==> src/rtl/ikaopm_dac_rx.sv <==
// ikaopm_dac_rx: YM3012-style DAC receiver. Deserialises the OPM SO stream
// framed by SH1/SH2 and converts each 13-bit floating-point word into a
// signed 16-bit PCM sample, with optional frame-length/overlap checking.
module ikaopm_dac_rx #(
    parameter bit LATCH_TOGETHER = 1'b0,
    parameter bit CHECK_FRAME    = 1'b1
) (
    input  logic        i_EMUCLK,
    input  logic        i_IC_n,
    input  logic        i_phi1_PCEN_n,
    input  logic        i_SO,
    input  logic        i_SH1,
    input  logic        i_SH2,
    input  logic        i_ERR_CLR,
    output logic [15:0] o_EMU_L,
    output logic [15:0] o_EMU_R,
    output logic        o_L_VALID,
    output logic        o_R_VALID,
    output logic        o_FRAME_ERR
);

    logic        en;
    logic [15:0] sr;
    logic [15:0] sr_next;
    logic [15:0] shadow;
    logic [15:0] dec;
    logic [15:0] s16;
    logic [9:0]  mant;
    logic [2:0]  expo;
    logic        sh1_d;
    logic        sh2_d;
    logic        sh1_fall;
    logic        sh2_fall;
    logic [5:0]  frame_cnt;
    logic        armed;
    logic        frame_err;
    logic        err_set;

    assign en       = ~i_phi1_PCEN_n;
    assign sr_next  = {i_SO, sr[15:1]};
    assign sh1_fall = en & sh1_d & ~i_SH1;
    assign sh2_fall = en & sh2_d & ~i_SH2;

    // Floating-point decode of the word including the bit arriving this en
    always_comb begin
        mant = sr_next[12:3];
        expo = sr_next[15:13];
        s16  = {{7{~mant[9]}}, mant[8:0]};
        dec  = '0;
        if (expo != 3'd0) begin
            dec = s16 << (expo - 3'd1);
        end
    end

    // Framing fault: wrong SH2-to-SH2 period once armed, or SH1/SH2 overlap
    always_comb begin
        err_set = (sh2_fall & armed & (frame_cnt != 6'd31)) | (i_SH1 & i_SH2);
    end

    // Shift register, strobe history, sample latches and valid pulses
    always_ff @(posedge i_EMUCLK or negedge i_IC_n) begin
        if (!i_IC_n) begin
            sr        <= '0;
            sh1_d     <= 1'b0;
            sh2_d     <= 1'b0;
            shadow    <= '0;
            o_EMU_L   <= '0;
            o_EMU_R   <= '0;
            o_L_VALID <= 1'b0;
            o_R_VALID <= 1'b0;
        end else begin
            o_L_VALID <= 1'b0;
            o_R_VALID <= 1'b0;
            if (en) begin
                sr    <= sr_next;
                sh1_d <= i_SH1;
                sh2_d <= i_SH2;
                if (sh1_fall) begin
                    if (LATCH_TOGETHER) begin
                        shadow <= dec;
                    end else begin
                        o_EMU_L   <= dec;
                        o_L_VALID <= 1'b1;
                    end
                end
                if (sh2_fall) begin
                    o_EMU_R   <= dec;
                    o_R_VALID <= 1'b1;
                    if (LATCH_TOGETHER) begin
                        // a same-en SH1 fall has not reached the shadow yet
                        o_EMU_L   <= sh1_fall ? dec : shadow;
                        o_L_VALID <= 1'b1;
                    end
                end
            end
        end
    end

    // Frame period counter, arming flag and sticky error
    always_ff @(posedge i_EMUCLK or negedge i_IC_n) begin
        if (!i_IC_n) begin
            frame_cnt <= '0;
            armed     <= 1'b0;
            frame_err <= 1'b0;
        end else if (en && CHECK_FRAME) begin
            if (sh2_fall) begin
                frame_cnt <= '0;
                armed     <= 1'b1;
            end else if (frame_cnt != 6'd63) begin
                frame_cnt <= frame_cnt + 6'd1;
            end
            if (err_set) begin
                frame_err <= 1'b1;
            end else if (i_ERR_CLR) begin
                frame_err <= 1'b0;
            end
        end
    end

    assign o_FRAME_ERR = CHECK_FRAME & frame_err;

endmodule

==> config.mk <==
export PLATFORM = asap7
export DESIGN_NAME = ikaopm_dac_rx
export DESIGN_NICKNAME = d
export VERILOG_FILES = /design/src/rtl/ikaopm_dac_rx.sv
export SDC_FILE = /design/constraint.sdc
export NUM_CORES = 1
export LEC_CHECK = 0
export ABC_AREA = 1
export BUFFER_PORTS_ARGS = -buffer_cell BUFx2_ASAP7_75t_R
export CAP_MARGIN = 0
export CORE_ASPECT_RATIO = 0.6
export CORE_MARGIN = 2
export CORE_UTILIZATION = 30
export CORNER = WC
export DETAILED_ROUTE_END_ITERATION = 6
export PLACE_DENSITY = 0.6
export RECOVER_POWER = 25
export SYNTH_ARGS = -nofsm -noshare
export SYNTH_HDL_FRONTEND = slang
export SYNTH_SLANG_ARGS = --single-unit
==> constraint.sdc <==
# times in ps, capacitances in fF
create_clock -name i_EMUCLK -period 660 [get_ports i_EMUCLK]
set_input_delay 33 -clock i_EMUCLK [delete_from_list [all_inputs] [get_ports i_EMUCLK]]
set_output_delay 33 -clock i_EMUCLK [all_outputs]
set_load 1 [all_outputs]
==> flow_summary.toml, run 1 <==
[timing]
setup-tns-final_ps = 0
slew_headroom_pct = 28.8
fin_crit_sh_pct = 74.3
slew_viol_final = 0
min_period_ps = 491
fmax_mhz = 2040
rsz0062_at_grt = "false"
finalClockSkew_ps = 5.90
tightest_slew_ps = 228
finalHoldViolCount = 0
setup_viol = 0

[die]
core_um2 = 146
fp.dieW_um = 20.0
start_util_pct = 31.5
rows = 34
die_area_um2 = 271
ios = 42
dieHeight_um = 13.6

[placed_design]
place_area_um2 = 52.2
hpwl_um = 711
portBuffers = 41
gp_congestion = 0.540

[cts]
cts_setup_buffers = 0
cts_buffers = 5
clock_sinks = 56
clk_latency_ps = 85
clkTransAtPathRegs_ps = 44
clock_path_buffers = 2
cts_tree = "done"
root_buffer = "BUFx4"
htree_levels = 2
postCtsHoldBufs = 9
post_cts_resized = 0

[finish]
diodes = 0
drive_gt1_share_pct = 23.1
final_net_count = 432
syn_to_final_growth_pct = 16.9
fill_cells = 712
final_design_area_no_fill_um2 = 53.7

[synth]
synthTopCellsByCount = "56 x DFFASRHQNx1, 54 x AOI21x1, 47 x NOR2x1, 46 x INVx1, 31 x OAI21x1"
synth-main-ff-cell = "DFFASRHQNx1"
syn_area_per_cell_um2 = 0.141
ys_seq_area_share_pct = 46.2
synthArstFlopShare_pct = 100
synth_seq_cells = 56
syn_inst = 325
synth_area_leaders = "DFFASRHQNx1 46%, AOI21x1 14%, NOR2x1 8.9%"
ys_types = 25
yosysMostFrequentCell = "DFFASRHQNx1"
yosys_warnings = 1
netlist.area_leader.share_pct = 46.2
syn_area_um2 = 45.9
synth_area_leader_cell = "DFFASRHQNx1"

[route]
drtIter0Drc = 97
wl_per_cell_um = 1.87
wl_m3_um = 405
first_pass_iters = 2
wl_m4_um = 80
drc = 0
detail-route-antenna-nets = 0
wl_um = 922
avgViaCountPerCell = 6.15
top_layer = "M5"
wl_m2_um = 419
via_count = 3032

[pwr]
irDropWorstVdd_mv = 1.34
sw_frac_of_total_pct = 37.7
p_sw_w = 0.0000951
p_comb_share_pct = 41.6
powerDensity_mw_per_mm2 = 4690
p_leak_nw = 442
pwr-share-seq_pct = 42.4
internal-power_w = 0.000156
p_clk_share_pct = 16.0

[worst_setup_path]
path_buf_inv = 1
slowest_delay_ps = 140
arrival_ps = 555
worstPathRequired_ps = 724
start_kind = "register"
rr_startpoint = "sr[14]"
path_cells = "BUFx2 > XOR2x2 > OAI21x1 > OR2x2 > NAND2x1 > OA21x2"
crit_path_start = "sr[14]"
crit_type = "reg2reg"
slowest_stage = "DFFASRHQNx1"
crit_path_end_kind = "register"
crit_family = "flip-flops"
worstPathMaxFanout = 10

[worst_hold_path]
hp-start = "i_SH1"
min_path_type = "in2reg"

[grt]
grt_pass1_vias = 2852
grt_overflow = 0
grt_pass1_wl_um = 1470
grt_max_degree = 34
grt.total_usage_pct = 4.17

[run_status]
status = "finished, final reports clean"

[job]
maxCapViolCount = 0
worst reg2reg max path, stage delays in order, from the launching register on:
cell	delay [ps]
DFFASRHQNx1	140
BUFx2	78
XOR2x2	108
OAI21x1	41
OR2x2	48
NAND2x1	18
OA21x2	37
path summary, 6_finish.rpt:
kind	end	depth (start not counted)	slack (ps)
worst min register to register	o_EMU_R[6]	1	82
min in group asynchronous	o_EMU_L[11]	3	18
worst min-delay path	sh1_d	4	4
max in group asynchronous	o_EMU_R[7]	3	571
worst max-delay path	o_EMU_L[1]	6	169
worst max register to register	o_EMU_L[1]	6	169
kinds of logic after synthesis:
logic type             synth area share, %
AO/OA/AOI/OAI                         25.7
XOR/XNOR                              2.09
buffers and inverters                 7.46
flip-flops                            46.2
other                               0.0952
AND/OR/NAND/NOR                       18.4
power by group through the flow:
stage	clock, W	combinational (W)	sequential, W
after floorplan	0	0.0000822	0.000107
after global placement	0	0.000104	0.000109
after detailed placement	0	0.000105	0.000109
after CTS	0.0000419	0.000107	0.000107
after global routing	0.0000444	0.000112	0.000108
final	0.0000402	0.000105	0.000107
per-layer routing:
layer | global-route usage [%] | up-vias
M1 | - | 1168
M2 | 10.2 | 1715
M3 | 7.49 | 123
M4 | 1.94 | 26
M5 | 0.681 | 0
M6 | 0 | 0
M7 | 0 | -
registers in the layout (all words and copies together), names as in the netlist:
name	count
o_EMU_R	16
sr	12
o_R_VALID	1
frame_cnt	6
o_EMU_L	16
sh1_d	1
o_FRAME_ERR	1
o_L_VALID	1
armed	1
sh2_d	1
cell type report:
cell class              instances  area (um2)  share of cell area (%)
clock buffers                   7       0.787                    1.47
inverters                      47        2.07                    3.86
multi-input cells             205        21.2                    39.6
flip-flops and latches         56        21.2                    39.5
well taps                      68        1.98                    3.69
tie cells                      56        2.45                    4.56
repair buffers                 54        3.94                    7.33
stage by stage:
step | total power (W) | utilization (%) | hold slack, ps | setup WS, ps | std cells
3_5_place_dp | 0.000215 | 35.8 | 62.7 | 141 | 476
6_report | 0.000252 | 36.8 | 3.85 | 169 | 493
4_1_cts | 0.000256 | 36.8 | 1.30 | 171 | 492
2_1_floorplan | 0.000189 | - | 4.75 | 282 | 380
3_3_place_gp | 0.000214 | 35.8 | 61.1 | 153 | 476
5_1_grt | 0.000265 | 36.8 | 3.03 | 154 | 493
cells in the final DEF (no fill, tap or decap), types with 3 or more instances in the layout:
cell         count
BUFx2           55
NOR2x1          47
XOR2x2           4
OAI21x1         31
OA21x2           3
AO21x1          12
DFFASRHQNx1     56
TIEHIx1         56
AOI21x1         54
NAND2x1         17
BUFx4            5
AND2x2          23
INVx1           46
No activity file was read; power rests on OpenSTA's default activity.
==> run 2, diff against run 1 <==
PLACE_DENSITY = 0.61   (was 0.6)
clock period = 450 ps   (was 660 ps; I/O delays follow)
==> flow_summary.toml, run 2 (synthesized netlist as in run 1, its figures left out) <==
[run_status]
status = "finished, final reports clean"

[job]
maxCapViolCount = 0

[worst_setup_path]
crit_path_end_kind = "register"
start_kind = "register"
worstPathRequired_ps = 505
crit_type = "reg2reg"
rr_startpoint = "sr[14]"
path_cells = "BUFx2 > XNOR2x2 > OAI21x1 > AOI21x1 > OAI21x1 > AOI21x1"
crit_family = "flip-flops"
slowest_delay_ps = 125
rrSetupSlack_ps = 24
path_buf_inv = 1
r2r_cells = 6
slowest_stage = "DFFASRHQNx1"
arrival_ps = 480
worstPathMaxFanout = 9
r2r_end = "o_EMU_L[9]"

[finish]
fill_cells = 733
syn_to_final_growth_pct = 18.7
diodes = 0
reg_top3 = "o_EMU_L: 16 flops, o_EMU_R: 16 flops, sr: 12 flops"
drive_gt1_share_pct = 24.8
final_net_count = 441
final_cell_mix = "62 x BUFx2, 56 x DFFASRHQNx1, 56 x TIEHIx1"
final_common_cell = "BUFx2"
fin_cells = 503

[timing]
holdWs_ps = 6.37
fmax_mhz = 2350
fin_crit_sh_pct = 94.6
min_period_ps = 426
finalClockSkew_ps = 6.89
rsz0062_at_grt = "false"
finalHoldViolCount = 0
setup-tns-final_ps = 0
tightest_slew_ps = 259
setup_viol = 0
setup_ws_ps = 24.4
slew_viol_final = 0
slew_headroom_pct = 19.0

[route]
via_count = 3121
avgViaCountPerCell = 6.20
detail-route-antenna-nets = 0
drc = 0
first_pass_iters = 3
wl_um = 923
drtIter0Drc = 32
wl_per_cell_um = 1.83

[cts]
cts_tree = "done"
cts_setup_buffers = 0
cts_buffers = 5
root_buffer = "BUFx4"
clkTransAtPathRegs_ps = 47
htree_levels = 2
postCtsHoldBufs = 11
clk_latency_ps = 88
clock_path_buffers = 2
clock_sinks = 56

[die]
fp.dieW_um = 20.0
ios = 42
dieHeight_um = 13.6
die_area_um2 = 271
start_util_pct = 31.5
rows = 34
core_um2 = 146

[placed_design]
placed_cells = 484
place_ws_ps = 30.5
gp_congestion = 0.540
portBuffers = 41
hpwl_um = 709

[grt]
grt_pass1_wl_um = 1520
grt_pass1_vias = 2931
grt.total_usage_pct = 4.26
grt_max_degree = 39
grt_overflow = 0

[pwr]
irDropWorstVdd_mv = 2.26
sw_frac_of_total_pct = 37.7
pwr-share-seq_pct = 41.5
p_clk_share_pct = 17.1
internal-power_w = 0.000234
p_comb_share_pct = 41.4
powerDensity_mw_per_mm2 = 6910
p_leak_nw = 454
p_sw_w = 0.000142

[worst_hold_path]
min_path_type = "in2reg"
hp-start = "i_SH2"
whs_path_depth = 4
holdPathEnd = "sh2_d"
-- run 2: stage by stage --
stage	instance area, um2	total power (W)	utilization [%]
floorplan	48.3	0.000277	-
global placement	52.8	0.000314	36.2
detailed placement	52.8	0.000316	36.2
CTS	54.6	0.000381	37.5
global route	54.5	0.000395	37.4
finish	54.5	0.000376	37.4
-- run 2: worst max path at each step --
stage | from | to | slack [ps] | cells past startpoint
floorplan | sr[15] | o_EMU_L[1] | 72 | 6
global placement | sr[14] | o_EMU_R[11] | 36 | 6
detailed placement | sr[15] | o_EMU_L[9] | 30 | 6
CTS | sr[14] | o_EMU_L[9] | 24 | 6
global route | sr[14] | o_EMU_L[9] | 9 | 6
finish | sr[14] | o_EMU_L[9] | 24 | 6
-- run 2: layout make-up --
cell class,count,area [um2],area share [%]
inverter,47,2.07,3.80
tie,56,2.45,4.49
clock inverter,1,0.0729,0.134
clock buffer,7,0.860,1.58
sequential,56,21.2,38.9
multi-input combinational,205,21.2,39.0
timing repair buffer,63,4.61,8.45
tap,68,1.98,3.64
-- run 2: metal layers --
| layer | global-route usage, % | routed length, um |
|---|---|---|
| M7 | 0 | 0 |
| M6 | 0 | 0 |
| M5 | 0.847 | 21 |
| M4 | 1.72 | 66 |
| M3 | 7.24 | 398 |
| M2 | 11.0 | 437 |
-- run 2: worst register-to-register path, stage delays in order, from the launching register on --
cell and delay (ps):
DFFASRHQNx1 125, BUFx2 60, XNOR2x2 86, OAI21x1 42
AOI21x1 30, OAI21x1 26, AOI21x1 24
-- run 2: power by group through the flow --
stage,Combinational (W),Sequential [W],Clock (W)
finish,0.000156,0.000156,0.0000644
global route,0.000167,0.000158,0.0000693
CTS,0.000159,0.000157,0.0000655
detailed placement,0.000156,0.000160,0
global placement,0.000155,0.000160,0
floorplan,0.000120,0.000157,0
==> run 3, diff against run 2 <==
clock period = 340 ps   (was 450 ps; I/O delays follow)
==> flow_summary.toml, run 3 (synthesized netlist as in run 1, its figures left out) <==
[timing]
fin_crit_sh_pct = 115
slew_viol_final = 0
tightest_slew_ps = 184
setup_ws_ps = -49.9
fmax_mhz = 2560
holdWs_ps = 6.69
slew_headroom_pct = 42.4
setup_viol = 31
finalHoldViolCount = 0
rsz0062_at_grt = "true"
finalClockSkew_ps = 5.94
min_period_ps = 390

[worst_hold_path]
holdPathEnd = "o_FRAME_ERR"
whs_path_depth = 5
hp-start = "i_SH1"
min_path_type = "in2reg"

[worst_setup_path]
worstPathMaxFanout = 4
crit_path_end_kind = "register"
slowest_delay_ps = 103
worstPathRequired_ps = 400
r2r_end = "o_EMU_R[15]"
start_kind = "register"
slowest_stage = "DFFASRHQNx1"
arrival_ps = 449
rr_startpoint = "sr[14]"
rrSetupSlack_ps = -50
crit_type = "reg2reg"
path_cells = "BUFx3 > BUFx6f > BUFx6f > XNOR2x1 > OAI21x1 > AOI21x1 > OAI21x1 > AOI21x1"
r2r_cells = 8

[grt]
grt_overflow = 0
grt_max_degree = 27
grt_pass1_wl_um = 1540
grt_pass1_vias = 3040
grt.total_usage_pct = 4.33

[run_status]
status = "finished, violations left"
failed_checks = "setup timing"

[pwr]
irDropWorstVdd_mv = 2.56
p_leak_nw = 526
powerDensity_mw_per_mm2 = 8890
p_sw_w = 0.000193
internal-power_w = 0.000326
sw_frac_of_total_pct = 37.2
pwr-share-seq_pct = 39.4
p_comb_share_pct = 44.2
p_clk_share_pct = 16.4

[finish]
final_net_count = 479
fill_cells = 725
final_common_cell = "BUFx2"
reg_top3 = "o_EMU_L: 16 flops, o_EMU_R: 16 flops, sr: 12 flops"
syn_to_final_growth_pct = 27.1
final_core_util_pct = 40.1
diodes = 0
final_cell_mix = "77 x BUFx2, 56 x DFFASRHQNx1, 56 x TIEHIx1"
drive_gt1_share_pct = 30.9

[die]
core_um2 = 146
dieHeight_um = 13.6
fp.dieW_um = 20.0
die_area_um2 = 271
rows = 34
ios = 42
start_util_pct = 31.5

[cts]
clkTransAtPathRegs_ps = 47
cts_tree = "done"
clk_latency_ps = 87
root_buffer = "BUFx4"
cts_buffers = 5
htree_levels = 2
clock_path_buffers = 2
clock_sinks = 56

[route]
wl_um = 958
wl_per_cell_um = 1.77
detail-route-antenna-nets = 0
drtIter0Drc = 85
avgViaCountPerCell = 6.04
first_pass_iters = 2
drc = 0
via_count = 3267

[placed_design]
portBuffers = 41
gp_congestion = 0.544
hpwl_um = 744
place_ws_ps = -60.6

[job]
maxCapViolCount = 0
## run 3: cell count changes in the layout (fill, tap and decap cells not counted), sizes merged
| cell | change |
|---|---|
| XNOR2 | +1 |
| AOI21 | +1 |
| BUF | +36 |
## run 3: metal layers
| layer | global-route usage [%] | vias to the layer above | wire length (um) |
|---|---|---|---|
| M1 | - | 1264 | - |
| M2 | 10.9 | 1853 | 456 |
| M3 | 7.68 | 124 | 412 |
| M4 | 1.70 | 26 | 67 |
| M5 | 0.817 | 0 | 21 |
| M6 | 0 | 0 | 0 |
| M7 | 0 | - | 0 |
## run 3: power groups by stage
stage / combinational, W / clock, W / sequential [W]
global route: 0.000245 / 0.0000914 / 0.000207
global placement: 0.000221 / 0 / 0.000209
finish: 0.000229 / 0.0000850 / 0.000204
detailed placement: 0.000223 / 0 / 0.000209
floorplan: 0.000160 / 0 / 0.000207
CTS: 0.000230 / 0.0000872 / 0.000205
## run 3: what timing repair did
| action | in CTS | in global routing |
|---|---|---|
| setup buffers | 3 | 4 |
| hold buffers | 15 | 1 |
| pin swaps | 9 | 11 |
| hold endpoints to repair | 28 | 1 |
| cloned | 1 | 1 |
| endpoints found under the setup margin | 32 | 37 |
| gates resized for setup | 9 | 5 |
## run 3: critical path: cells and delay by family, from the launching register on
kind	cells	cell delay, ps
AO/OA/AOI/OAI	4	116
flip-flops	1	103
buffers and inverters	3	94
XOR/XNOR	1	48
## run 3: how the worst max path moves through the flow
stage / start / to / slack, ps / depth (start not counted)
final: sr[14] / o_EMU_R[15] / -50 / 8
after global placement: sr[14] / o_EMU_R[12] / -55 / 6
after floorplan: sr[14] / o_EMU_L[1] / -36 / 6
after detailed placement: sr[14] / o_EMU_R[12] / -61 / 6
after global routing: sr[14] / o_EMU_R[11] / -63 / 8
after CTS: sr[14] / o_EMU_L[12] / -51 / 7
## run 3: cell type report
type | instances | area (um2) | share of cell area [%]
Sequential cell | 56 | 21.2 | 36.4
Tie cell | 56 | 2.45 | 4.20
Inverter | 47 | 2.10 | 3.60
Multi-Input combinational cell | 207 | 21.6 | 37.0
Tap cell | 68 | 1.98 | 3.40
Clock inverter | 1 | 0.0729 | 0.125
Clock buffer | 7 | 0.860 | 1.47
Timing Repair Buffer | 99 | 8.09 | 13.9
## run 3: stage by stage
| step | cell area, um2 | setup TNS (ps) | total power, W | instances |
|---|---|---|---|---|
| 2_1_floorplan | 48.4 | -758 | 0.000367 | 380 |
| 3_3_place_gp | 55.2 | -1336 | 0.000430 | 508 |
| 3_5_place_dp | 55.2 | -1464 | 0.000432 | 508 |
| 4_1_cts | 57.9 | -1203 | 0.000522 | 535 |
| 5_1_grt | 58.4 | -1621 | 0.000543 | 541 |
| 6_report | 58.4 | -1255 | 0.000519 | 541 |
